## src/rtl/compare_bank.sv

```systemverilog
// compare_bank: per-channel A/B comparator with a HOLD-sample persistence filter,
// rise/fall pulses and lowest-index winner report. Optional hysteresis: COMPARATOR_HYST_EN.
module compare_bank #(
    parameter int               WIDTH    = 10,
    parameter int               CHANNELS = 4,
    parameter int               HOLD     = 3,
    parameter logic [WIDTH-1:0] HYST     = WIDTH'(4)
) (
    input  logic                           Clock,
    input  logic                           reset,
    input  logic                           en,
    input  logic [2*CHANNELS-1:0]          mode,
    input  logic [WIDTH*CHANNELS-1:0]      A,
    input  logic [WIDTH*CHANNELS-1:0]      B,
    output logic [CHANNELS-1:0]            press,
    output logic [CHANNELS-1:0]            rise,
    output logic [CHANNELS-1:0]            fall,
    output logic                           win_valid,
    output logic [((CHANNELS > 1) ? $clog2(CHANNELS) : 1)-1:0] win_id
);

    localparam int IW = (CHANNELS > 1) ? $clog2(CHANNELS) : 1;
    localparam int CW = $clog2(HOLD + 1);
    localparam logic [CW:0] HOLD_V = (CW + 1)'(HOLD);

    // Output protocol: rise/fall/win_valid are single-cycle strobes with no
    // backpressure; win_id is qualified by win_valid and holds otherwise.

    function automatic logic plain_cmp(input logic [1:0] m,
                                       input logic [WIDTH-1:0] a,
                                       input logic [WIDTH-1:0] b);
        logic r;
        case (m)
            2'b00:   r = (a > b);
            2'b01:   r = (a >= b);
            2'b10:   r = (a < b);
            default: r = (a == b);
        endcase
        return r;
    endfunction

    logic [CHANNELS-1:0] cmp_d;
    logic [CHANNELS-1:0] cmp_q;
    logic [CW-1:0]       cnt   [CHANNELS];
    logic [CW-1:0]       cnt_n [CHANNELS];
    logic [CHANNELS-1:0] press_n;
    logic [CHANNELS-1:0] rise_n;
    logic [CHANNELS-1:0] fall_n;
    logic [IW-1:0]       first_id;

    for (genvar g = 0; g < CHANNELS; g++) begin : g_ch
        logic [WIDTH-1:0] a;
        logic [WIDTH-1:0] b;
        logic [1:0]       m;
        logic             hit;

        assign a = A[WIDTH*g +: WIDTH];
        assign b = B[WIDTH*g +: WIDTH];
        assign m = mode[2*g +: 2];

`ifdef COMPARATOR_HYST_EN
        // One extra bit so A+HYST and B+HYST never wrap.
        logic [WIDTH:0] a_x, b_x, a_h, b_h, diff;
        assign a_x  = {1'b0, a};
        assign b_x  = {1'b0, b};
        assign a_h  = a_x + {1'b0, HYST};
        assign b_h  = b_x + {1'b0, HYST};
        assign diff = (a_x >= b_x) ? (a_x - b_x) : (b_x - a_x);

        always_comb begin
            hit = plain_cmp(m, a, b);
            if (press[g]) begin
                case (m)
                    2'b00:   hit = (a_h > b_x);
                    2'b01:   hit = (a_h >= b_x);
                    2'b10:   hit = (a_x < b_h);
                    default: hit = (diff <= {1'b0, HYST});
                endcase
            end
        end
`else
        always_comb hit = plain_cmp(m, a, b);
`endif

        assign cmp_d[g] = hit;
    end

`ifndef COMPARATOR_HYST_EN
    logic [WIDTH-1:0] unused_hyst;
    assign unused_hyst = HYST;
`endif

    // Persistence filter: press flips on the HOLD-th consecutive disagreeing sample.
    always_comb begin
        press_n = press;
        rise_n  = '0;
        fall_n  = '0;
        for (int i = 0; i < CHANNELS; i++) begin
            cnt_n[i] = cnt[i];
            if (cmp_q[i] == press[i]) begin
                cnt_n[i] = '0;
            end else if (({1'b0, cnt[i]} + 1'b1) == HOLD_V) begin
                press_n[i] = cmp_q[i];
                rise_n[i]  = cmp_q[i];
                fall_n[i]  = ~cmp_q[i];
                cnt_n[i]   = '0;
            end else begin
                cnt_n[i] = cnt[i] + 1'b1;
            end
        end
    end

    always_comb begin
        first_id = '0;
        for (int i = CHANNELS - 1; i >= 0; i--) begin
            if (rise_n[i]) first_id = IW'(i);
        end
    end

    always_ff @(posedge Clock or negedge reset) begin
        if (!reset) begin
            cmp_q     <= '0;
            press     <= '0;
            rise      <= '0;
            fall      <= '0;
            win_valid <= 1'b0;
            win_id    <= '0;
            for (int i = 0; i < CHANNELS; i++) cnt[i] <= '0;
        end else if (en) begin
            cmp_q     <= cmp_d;
            press     <= press_n;
            rise      <= rise_n;
            fall      <= fall_n;
            win_valid <= |rise_n;
            if (|rise_n) win_id <= first_id;
            for (int i = 0; i < CHANNELS; i++) cnt[i] <= cnt_n[i];
        end else begin
            // Frozen: state holds, strobes drop.
            rise      <= '0;
            fall      <= '0;
            win_valid <= 1'b0;
        end
    end

endmodule

```

## config.mk

```make
export PLATFORM = asap7
export DESIGN_NAME = compare_bank
export DESIGN_NICKNAME = d
export VERILOG_FILES = /design/src/rtl/compare_bank.sv
export SDC_FILE = /design/constraint.sdc
export NUM_CORES = 1
export LEC_CHECK = 0
export BUFFER_PORTS_ARGS = -buffer_cell BUFx2_ASAP7_75t_R
export CORE_UTILIZATION = 37
export CORNER = WC
export CTS_BUF_LIST = BUFx16f_ASAP7_75t_R
export DETAILED_ROUTE_END_ITERATION = 8
export GPL_ROUTABILITY_DRIVEN = 0
export GPL_TIMING_DRIVEN = 1
export PLACE_DENSITY_LB_ADDON = 0.1
export SYNTH_ARGS = -nofsm -noshare
export SYNTH_HDL_FRONTEND = slang
export SYNTH_SLANG_ARGS = --single-unit
```

## constraint.sdc

```tcl
# times in ps, capacitances in fF
create_clock -name Clock -period 550 [get_ports Clock]
set_input_delay 82.5 -clock Clock [delete_from_list [all_inputs] [get_ports Clock]]
set_output_delay 82.5 -clock Clock [all_outputs]
set_load 5 [all_outputs]
```

[After elaboration in Yosys (flattened, before gate mapping)]
Index checks and enable logic that the tools add are counted.
Cells by class
  add/subtract/negate cells: 8
  magnitude comparators: 12
  eq/ne operators: 20
  muxes and demuxes: 35
  bitwise operators: 8
  reduce and logical (&&, ||, !) cells: 10
Operators with widths (number)
  $eq A10 B10 Y1: 4
  $ge A10 B10 Y1: 4
  $gt A10 B10 Y1: 4
  $lt A10 B10 Y1: 4
  $mux W2: 12
  $mux W1: 17
  $add A2 B1 Y3 const B: 4
  $eq A3 B2 Y1 const B: 4
  $pmux W1 S3: 4
  $reduce_and A3 Y1: 4
  $add A2 B1 Y2 const B: 4
  $eq A2 B1 Y1 const B: 4
  $eq A2 B2 Y1 const B: 4
  $logic_not A2 Y1: 4
  $mux W4: 2
  $not A1 Y1: 8
  $eq A1 B1 Y1: 4
  $reduce_or A4 Y1: 1
  $reduce_and A2 Y1: 1
Storage, ports and cells
  register bits: 27
  input port bits: 91
  output and inout bits: 15
  word-level logic and storage cells: 106

[Longest topological paths before layout]
Gate-level depths: netlist of the first run.
  depth after elaboration: 8
  gate-level depth with buffers: 8
  mapped depth without buffers: 6

[Worst setup path before layout of the first run]
OpenSTA, ideal clock, no wires.
  kind: register to register
  start: register cnt[4] (netlist bit)
  end: register win_id[0] (netlist bit)
  library setup time: 33.8 ps
  arrival: 330.7 ps
  data required time: 516.2 ps
  path slack: 185.5 ps
  cell stages (with the launch flop): 8
  buffers on the path: 2
  clock period less this slack: 364.5 ps
  cells stage by stage: DFFASRHQNx1 -> AND3x2 -> AND3x1 -> BUFx6f -> OR4x1 -> BUFx6f -> NOR2x1 -> AO21x2
Between the ends
  word-level cells in the longest chain between the ends: 6
  elaborated cells on any way between the ends: 8
  those cells by class: add/sub (1); eq/ne (1); mux (4); reduce/logical (2)
RTL lines
  from (decl): RTL line 44  | logic [CW-1:0] cnt [CHANNELS];
  $add A2 B1 Y3 *: RTL line 102  | end else if (({1'b0, cnt[i]} + 1'b1) == HOLD_V) begin
  $eq A3 B2 Y1 *: RTL line 102
  $mux W1 *: RTL line 102
  $mux W1 *: RTL line 100  | if (cmp_q[i] == press[i]) begin
  $reduce_or A4 Y1 or $mux W2 (tied branches): RTL line 135, 116
  $reduce_and A2 Y1 (no source line) or $mux W2 (tied branches)
  to (signal assigned): RTL line 135  | if (|rise_n) win_id <= first_id;
  to (decl): RTL line 19  | output logic [((CHANNELS > 1) ? $clog2(CHANNELS) : 1)-1:0] win_id
Every way passes the cells marked *; elsewhere a longest branch is shown, timed or not.
A chain may end at the register's enable or synchronous reset.

[Worst setup path in the final report of the first run]
  start: input port A[25]
  end: register cmp_q[2]
Between the ends
  word-level cells in the longest chain between the ends: 2
  elaborated cells on any way between the ends: 5
  those cells by class: order compare (3); eq/ne (1); mux (1)
RTL lines
  from (decl): RTL line 13  | input logic [WIDTH*CHANNELS-1:0] A,
  $lt A10 B10 Y1, or another cell as far along: RTL line 36  | 2'b10: r = (a < b);
  $pmux W1 S3 *: RTL line 33  | case (m)
  to (signal assigned): RTL line 130  | cmp_q <= cmp_d;
  to (decl): RTL line 43  | logic [CHANNELS-1:0] cmp_q;
Marks and branches as above.

==> results.sh, run 1 <==
export IMPL_die_area_sq_um=149.6
export IMPL_antennaDiodeCount=0
export IMPL_die_h_um=12.23
export IMPL_wire_per_inst_um=1.377
export IMPL_yosysWarnings=1
export IMPL_start_kind="input port"
export IMPL_final_common_cell="BUFx2"
export IMPL_critPathLaunch="A[25]"
export IMPL_start_util_pct=38.00
export IMPL_cts_repair_resize_count=0
export IMPL_fillerInstances=572
export IMPL_worst_slew_pin_slew_ps=179.8
export IMPL_max_cap_violations=0
export IMPL_ir_drop_v=0.002504
export IMPL_dr_pass1_iters=4
export IMPL_ff2ff_path_depth=5
export IMPL_synthToLayoutAreaGrowth_pct=28.42
export IMPL_seqCellArea_sq_um=10.24
export IMPL_swShare_pct=35.83
export IMPL_cts_buffers_inserted=3
export IMPL_tritoncts="done"
export IMPL_antenna_left=0
export IMPL_min_delay_path_class="input port to async pin"
export IMPL_post_route_util_pct=48.79
export IMPL_die_w_um=12.23
export IMPL_worstPathMaxFanout=4
export IMPL_htreeDepth=1
export IMPL_syn_cell_area_sq_um=38.74
export IMPL_worstSetupPathType="input port to flip-flop"
export IMPL_cp_arrival_ps=369
export IMPL_root_buffer="BUFx16f"
export IMPL_multi_input_area_sq_um=24.41
export IMPL_rows=37
export IMPL_layout_common_cells="BUFx2, INVx1, DFFASRHQNx1, TIEHIx1, XNOR2x2"
export IMPL_place_area_sq_um=48.74
export IMPL_crit_required_ps=569
export IMPL_internal_power_mw=0.1345
export IMPL_wl_m2_um=267
export IMPL_wl_um=698
export IMPL_finalMaxSlewViolations=0
export IMPL_wl_m3_um=307
export IMPL_synth_cells=306
export IMPL_dp_cells=503
export IMPL_slew_limit_headroom_pct=43.83
export IMPL_crit_path_end_kind="flip-flop"
export IMPL_num_vias=3001
export IMPL_combPwrFrac_pct=45.4
export IMPL_io_pin_count=106
export IMPL_p_sw_mw=0.07537
export IMPL_finalSetupTns_ps=0
export IMPL_fin_worst_skew_ps=2.033
export IMPL_min_period_ps=349.4
export IMPL_slowest_stage="AND4x2"
export IMPL_cts_buffer_depth=2
export IMPL_insertion_delay_ps=51
export IMPL_finalHoldViolations=0
export IMPL_powerDensity_nw_per_um2=4229
export IMPL_synth_seq_cells=27
export IMPL_drive_above_1_share_pct=45.96
export IMPL_ys_seq_area_share_pct=26.42
export IMPL_synth_top_area_share_pct=26.42
export IMPL_core_area_sq_um=102.0
export IMPL_ys_top_cells_by_area="DFFASRHQNx1, XNOR2x2, INVx1, OA211x2, AO22x1"
export IMPL_grt_first_pass_wirelength_mm=1.185
export IMPL_gr_total_overflow=0
export IMPL_final_area_sq_um=49.75
export IMPL_grt_max_degree=28
export IMPL_r2r_start="cnt[4]"
export IMPL_crit_chain="BUFx2 -> XNOR2x2 -> AND3x1 -> AND4x2 -> AND3x4 -> AO221x1 -> OA22x2"
export IMPL_dp_worst_setup_slack_ps=146.5
export IMPL_ff2ff_setup_slack_ps=203
export IMPL_hold_buffers=0
export IMPL_cts_setup_buffers=0
export IMPL_synth_area_per_cell_sq_um=0.1266
export IMPL_setup_ws_ps=200.6
export IMPL_p_leak_nw=482.0
export IMPL_clock_fmax_mhz=2862
export IMPL_finalCritPeriodShare_pct=63.54
export IMPL_fin_nets=525
export IMPL_grt_pass1_vias=3097
export IMPL_synth_cell_types=34
export IMPL_fin_cells=507
export IMPL_max_stage_delay_ps=61
export IMPL_r2r_end="win_id[0]"
export IMPL_path_clk_slew_ps=16
export IMPL_port_buffers=105
export IMPL_wl_m4_um=72
export IMPL_dp_hpwl_um=624.5
export IMPL_rsz0062_at_grt="false"
export IMPL_power_frac_seq_pct=33.1
export IMPL_routed_via_density=5.919
export IMPL_status="completed"
export IMPL_synth_area_leader_cell="DFFASRHQNx1"
export IMPL_cts_sinks=27
export IMPL_drc=0
export IMPL_setup_viol=0
export IMPL_dr_first_iter_drc_count=19
export IMPL_grt_use_total_pct=5.767
export IMPL_p_clk_share_pct=21.5
[Yosys cell counts]
master	number
XNOR2x1	8
AND5x1	1
AND4x2	4
OR2x2	4
AND3x4	1
OR4x1	3
MAJx2	3
NAND3x1	4
TIEHIx1	1
AND2x2	4
DFFASRHQNx1	27
OAI21x1	6
XNOR2x2	23
AND4x1	10
AOI211x1	3
AO21x2	1
AND3x2	3
OA31x2	6
OA22x2	8
AO21x1	10
NAND2x1	12
BUFx2	3
BUFx6f	5
NOR2x1	12
INVx1	71
AO22x1	12
AO221x1	1
AND3x1	13
OAI22x1	1
XOR2x2	8
AOI21x1	6
OR3x1	6
OA211x2	15
OA21x2	11
[cells by family after synthesis]
logic type	share of synthesized area (%)
AO/OA/AOI/OAI	26.12
buffers and inverters	10.46
AND/OR/NAND/NOR	19.42
XOR/XNOR	16.45
flip-flops	26.42
adder cells (fa/ha/maj)	1.016
other	0.1129
[cell type report]
cell class                 count  area share [%]
clock buffer                   3           1.934
clock inverter                 1         0.08792
inverter                      71           6.243
multi-input combinational    199           49.06
sequential                    27           20.57
tap                           74           4.338
tie                           27           2.374
timing repair buffer         105           15.39
[registers in the layout, indices dropped and copies added, names as in the netlist]
signal,flops
cmp_q,4
cnt,8
fall,4
press,4
rise,4
win_id,2
win_valid,1
[metal layers]
metal / share of wire, % / track usage (%)
M2: 38 / 11.90
M3: 44 / 11.11
M4: 10 / 2.833
M5: 7.2 / 2.543
M6: 0 / 0
M7: 0 / 0
[stage by stage]
step                      power [mW]  hold WS, ps
after floorplan               0.1419        54.25
after global placement        0.1655        92.83
after detailed placement      0.1663        94.57
after CTS                     0.2118        67.85
after global routing          0.2185        71.87
final                         0.2104        64.28
[power by group through the flow]
stage | logic (mW) | registers [mW] | clock network, mW
final | 0.0955 | 0.0697 | 0.0451
after global routing | 0.100 | 0.0711 | 0.0470
after CTS | 0.0962 | 0.0698 | 0.0458
after detailed placement | 0.0961 | 0.0702 | 0
after global placement | 0.0951 | 0.0704 | 0
after floorplan | 0.0736 | 0.0684 | 0
[worst max-delay path, delay by kind of cell]
family / cells / cell delay [ps]
buffers and inverters: 1 / 30
xor gates and xnor gates: 1 / 44
and+or+nand+nor: 3 / 140
AOI/OAI and AO/OA: 2 / 72
[worst max-delay path by stage]
| stage | depth (start not counted) | endpoint |
|---|---|---|
| finish | 7 | cmp_q[2] |
| global route | 6 | win_id[0] |
| CTS | 7 | cmp_q[2] |
| detailed placement | 7 | cmp_q[2] |
| global placement | 7 | cmp_q[2] |
| floorplan | 7 | win_id[0] |
Note: power is estimated with default switching activity, not from simulation.
==> run 2: changes to the inputs <==
==> constraint.sdc (replaced) <==
# times in ps, capacitances in fF
create_clock -name Clock -period 360 [get_ports Clock]
set_input_delay 54 -clock Clock [delete_from_list [all_inputs] [get_ports Clock]]
set_output_delay 54 -clock Clock [all_outputs]
set_load 5 [all_outputs]
==> run 2 against run 1 <==
Critical path depth fell by 2. Final cell count up 4.3%. Clock-buffer cell count is the same. Utilization increased by 1.6 points. Sequential power is 45% higher. Clock skew is 0.57 ps higher. Critical path type is now flip-flop to flip-flop. Critical endpoint is now win_id[0]. Largest cell class unchanged.
==> results.sh, run 2 (synthesis results as in run 1) <==
export IMPL_status="completed"
export IMPL_hold_buffers=0
export IMPL_crit_path_end_kind="flip-flop"
export IMPL_fin_worst_skew_ps=2.605
export IMPL_cts_buffers_inserted=3
export IMPL_internal_power_mw=0.2114
export IMPL_cts_setup_buffers=0
export IMPL_fillerInstances=575
export IMPL_dr_first_iter_drc_count=27
export IMPL_slowest_stage="DFFASRHQNx1"
export IMPL_regMostFlops="cnt"
export IMPL_start_kind="flip-flop"
export IMPL_rows=37
export IMPL_cp_arrival_ps=360
export IMPL_final_common_cell="BUFx2"
export IMPL_antennaDiodeCount=0
export IMPL_htreeDepth=1
export IMPL_drive_above_1_share_pct=48.57
export IMPL_worstSetupPathType="flip-flop to flip-flop"
export IMPL_insertion_delay_ps=51
export IMPL_clock_fmax_mhz=2946
export IMPL_start_util_pct=38.00
export IMPL_path_delay_family="simple AND/OR/NAND/NOR gates"
export IMPL_swShare_pct=35.61
export IMPL_die_h_um=12.23
export IMPL_fin_nets=547
export IMPL_tritoncts="done"
export IMPL_critPathBufInv=0
export IMPL_die_w_um=12.23
export IMPL_largest_register_ffs=8
export IMPL_crit_required_ps=381
export IMPL_ir_drop_v=0.005353
export IMPL_finalMaxSlewViolations=0
export IMPL_wl_um=724
export IMPL_p_sw_mw=0.1172
export IMPL_powerDensity_nw_per_um2=6408
export IMPL_antenna_left=0
export IMPL_cts_buffer_depth=2
export IMPL_finalCritPeriodShare_pct=94.30
export IMPL_finalSetupTns_ps=0
export IMPL_crit_chain="AND3x2 -> AND3x1 -> OR4x1 -> NOR2x1 -> AO21x2"
export IMPL_core_area_sq_um=102.0
export IMPL_grt_pass1_vias=3130
export IMPL_power_frac_seq_pct=30.7
export IMPL_dr_pass1_iters=2
export IMPL_p_leak_nw=508.8
export IMPL_wl_m2_um=282
export IMPL_grt_first_pass_wirelength_mm=1.245
export IMPL_synthToLayoutAreaGrowth_pct=32.59
export IMPL_power_mw=0.3292
export IMPL_routed_via_density=5.798
export IMPL_finalHoldViolations=0
export IMPL_num_vias=3067
export IMPL_worstPathMaxFanout=4
export IMPL_die_area_sq_um=149.6
export IMPL_wl_m3_um=312
export IMPL_cts_sinks=27
export IMPL_cts_repair_resize_count=0
export IMPL_rsz0062_at_grt="false"
export IMPL_fin_cells=529
export IMPL_min_delay_path_class="input port to async pin"
export IMPL_dp_hpwl_um=647.3
export IMPL_p_clk_share_pct=21.0
export IMPL_min_period_ps=339.5
export IMPL_max_cap_violations=0
export IMPL_combPwrFrac_pct=48.3
export IMPL_port_buffers=105
export IMPL_setup_viol=0
export IMPL_io_pin_count=106
export IMPL_gr_total_overflow=0
export IMPL_slew_limit_headroom_pct=44.70
export IMPL_drc=0
export IMPL_layout_common_cells="BUFx2, INVx1, DFFASRHQNx1, TIEHIx1, XNOR2x2"
export IMPL_max_stage_delay_ps=109
export IMPL_wl_m4_um=71
export IMPL_grt_max_degree=28
export IMPL_ff2ff_setup_slack_ps=21
export IMPL_wire_per_inst_um=1.369
export IMPL_dp_cells=525
export IMPL_path_clk_slew_ps=16
export IMPL_grt_use_total_pct=6.047
export IMPL_root_buffer="BUFx16f"
export IMPL_worst_slew_pin_slew_ps=177.0
==> run 2: worst paths after layout <==
path	startpoint	endpoint	depth (start not counted)
max	cnt[2]	win_id[0]	5
min	reset	fall[2]	1
max reg2reg	cnt[2]	win_id[0]	5
min reg2reg	win_id[1]	win_id[1]	1
max in group asynchronous	reset	cnt[0]	1
min in group Clock	mode[5]	cmp_q[2]	3
==> run 2: area by class of cell <==
class	count	area, sq um	share of cell area [%]
well taps	74	2.158	4.201
inverters	71	3.106	6.046
tie cells	27	1.181	2.299
repair buffers	127	9.273	18.05
clock buffers	3	0.9623	1.873
clock inverters	1	0.04374	0.08515
flip-flops and latches	27	10.24	19.93
multi-input cells	199	24.41	47.52
==> run 2: power by group through the flow <==
stage	Sequential (mW)	Clock, mW	Combinational, mW
6_report	0.101	0.0691	0.159
5_1_grt	0.103	0.0725	0.168
4_1_cts	0.101	0.0701	0.160
3_5_place_dp	0.102	0	0.160
3_3_place_gp	0.102	0	0.159
2_1_floorplan	0.104	0	0.112
==> run 2: metal layers <==
metal	vias up	GRT usage, %	share of wire [%]
M1	1290	-	-
M2	1572	13.43	39
M3	146	10.82	43
M4	59	2.833	9.8
M5	0	2.847	7.7
M6	0	0	0
M7	-	0	0
==> run 2: metrics by stage <==
| stage | util (%) | cell area, sq um | setup slack (ps) | hold slack [ps] |
|---|---|---|---|---|
| 5_1_grt | 50.38 | 51.37 | 10.63 | 43.46 |
| 2_1_floorplan | - | 39.88 | -3.621 | 25.75 |
| 3_5_place_dp | 49.39 | 50.36 | -12.64 | 93.89 |
| 6_report | 50.38 | 51.37 | 20.51 | 36.93 |
| 4_1_cts | 50.38 | 51.37 | 20.49 | 39.91 |
| 3_3_place_gp | 49.39 | 50.36 | -9.888 | 92.01 |
==> run 2: worst reg2reg max path, stage delays in order (launching register included) <==
cell	delay (ps)
DFFASRHQNx1	109
AND3x2	46
AND3x1	37
OR4x1	71
NOR2x1	20
AO21x2	26
==> run 3: changes to the inputs <==
--- a/config.mk
+++ b/config.mk
@@ -13,6 +13,7 @@
 export GPL_ROUTABILITY_DRIVEN = 0
 export GPL_TIMING_DRIVEN = 1
 export PLACE_DENSITY_LB_ADDON = 0.1
+export SLEW_MARGIN = 20
 export SYNTH_ARGS = -nofsm -noshare
 export SYNTH_HDL_FRONTEND = slang
 export SYNTH_SLANG_ARGS = --single-unit
==> constraint.sdc (replaced) <==
# times in ps, capacitances in fF
create_clock -name Clock -period 360 [get_ports Clock]
set_input_delay 72 -clock Clock [delete_from_list [all_inputs] [get_ports Clock]]
set_output_delay 72 -clock Clock [all_outputs]
set_load 5 [all_outputs]
==> run 3 against run 2 <==
Final cell count is 2.5% higher. Total power is 0.95% higher. Wire length is 1.1% higher. Flip-flop and latch count stayed put. Die area stayed put. Non-clock buffer count is 13 higher. Utilization is 0.96 points higher. Maximum frequency is 0.14% higher. Highest routed layer unchanged.
==> results.sh, run 3 (synthesis results as in run 1) <==
export IMPL_status="completed"
export IMPL_worstSetupPathType="input port to flip-flop"
export IMPL_ff2ff_setup_slack_ps=28
export IMPL_drive_above_1_share_pct=50.00
export IMPL_finalHoldViolations=0
export IMPL_dr_pass1_iters=4
export IMPL_gr_usage_m4_pct=2.673
export IMPL_final_area_sq_um=52.34
export IMPL_worst_slew_pin_slew_ps=175.6
export IMPL_finalSetupTns_ps=0
export IMPL_grt_first_pass_wirelength_mm=1.265
export IMPL_rows=37
export IMPL_cts_buffers_inserted=3
export IMPL_grt_max_degree=28
export IMPL_gr_total_overflow=0
export IMPL_num_vias=3132
export IMPL_r2r_start="cnt[5]"
export IMPL_multi_input_area_sq_um=24.41
export IMPL_grt_use_total_pct=6.128
export IMPL_start_kind="input port"
export IMPL_p_leak_nw=526.6
export IMPL_regMostFlops="cnt"
export IMPL_top_usage_layer="M2"
export IMPL_layout_common_cells="BUFx2, INVx1, DFFASRHQNx1, TIEHIx1, XNOR2x2"
export IMPL_max_cap_violations=0
export IMPL_r2r_end="win_id[0]"
export IMPL_hold_buffers=0
export IMPL_final_common_cell="BUFx2"
export IMPL_grt_pass1_vias=3269
export IMPL_rsz0062_at_grt="false"
export IMPL_antenna_left=0
export IMPL_htreeDepth=1
export IMPL_finalCritPeriodShare_pct=94.17
export IMPL_tritoncts="done"
export IMPL_setup_viol=0
export IMPL_clock_fmax_mhz=2950
export IMPL_dp_hpwl_um=662.3
export IMPL_worstPathMaxFanout=3
export IMPL_wl_um=732
export IMPL_wire_per_inst_um=1.351
export IMPL_cts_setup_buffers=0
export IMPL_largest_register_ffs=8
export IMPL_insertion_delay_ps=51
export IMPL_root_buffer="BUFx16f"
export IMPL_place_area_sq_um=51.34
export IMPL_drc=0
export IMPL_die_w_um=12.23
export IMPL_cp_arrival_ps=358
export IMPL_crit_path_end_kind="flip-flop"
export IMPL_dr_first_iter_drc_count=33
export IMPL_slew_limit_headroom_pct=45.13
export IMPL_dp_worst_setup_slack_ps=-31.11
export IMPL_seqCellArea_sq_um=10.24
export IMPL_finalMaxSlewViolations=0
export IMPL_die_area_sq_um=149.6
export IMPL_ff2ff_path_depth=6
export IMPL_routed_via_density=5.779
export IMPL_io_pin_count=106
export IMPL_cts_buffer_depth=2
export IMPL_port_buffers=105
export IMPL_core_area_sq_um=102.0
export IMPL_fillerInstances=611
export IMPL_crit_required_ps=379
export IMPL_fin_nets=560
export IMPL_cts_repair_resize_count=0
export IMPL_ir_drop_v=0.005597
export IMPL_synthToLayoutAreaGrowth_pct=35.12
export IMPL_min_delay_path_class="input port to async pin"
export IMPL_setup_ws_ps=20.97
export IMPL_grt_use_m3_pct=11.94
export IMPL_start_util_pct=38.00
export IMPL_powerDensity_nw_per_um2=6348
export IMPL_antennaDiodeCount=0
export IMPL_m2_usage_pct=12.72
export IMPL_cts_sinks=27
export IMPL_path_clk_slew_ps=16
export IMPL_die_h_um=12.23
export IMPL_min_period_ps=339.0
export IMPL_fin_worst_skew_ps=2.595
==> run 3: cell type report <==
class,instances,share of cell area [%]
timing repair buffer,140,19.58
clock inverter,1,0.08357
tap,74,4.123
clock buffer,3,1.838
sequential,27,19.55
inverter,71,5.933
multi-input combinational,199,46.63
tie,27,2.256
==> run 3: layer usage <==
metal / up-vias / routed length, um / part of all wire, %
M4: 58 / 72 / 9.8
M7: - / 0 / 0
M6: 0 / 0 / 0
M2: 1606 / 272 / 37
M5: 0 / 56 / 7.7
M3: 152 / 330 / 45
M1: 1316 / - / -
==> run 3: per-stage QoR <==
stage | std cells | hold WS, ps | utilization [%] | power [mW]
finish | 542 | 53.09 | 51.34 | 0.3323
detailed placement | 538 | 96.19 | 50.35 | 0.2649
CTS | 542 | 57.83 | 51.34 | 0.3341
floorplan | 332 | 43.75 | - | 0.2166
global placement | 538 | 91.65 | 50.35 | 0.2636
global route | 542 | 61.28 | 51.34 | 0.3457
==> run 3: worst max path at each step <==
| stage | slack, ps | end | startpoint | cells after the start |
|---|---|---|---|---|
| global route | 17 | win_id[0] | cnt[5] | 6 |
| CTS | 22 | cmp_q[2] | B[22] | 7 |
| global placement | -28 | cmp_q[2] | A[22] | 7 |
| finish | 21 | cmp_q[2] | B[22] | 7 |
| floorplan | -4 | win_id[0] | cnt[4] | 7 |
| detailed placement | -31 | cmp_q[2] | B[22] | 7 |
==> run 3: critical path: stages <==
cell and delay [ps]:
BUFx2 26, XNOR2x2 43, AND3x1 36, AND4x2 62
AND3x4 44, AO221x1 41, OA22x2 33
==> run 3: where the power goes <==
part	internal [mW]	switching (mW)	leakage, nW
clock	0.0456	0.0232	21.6
sequential	0.0851	0.0162	58.1
combinational	0.0828	0.0788	447
total	0.214	0.118	527
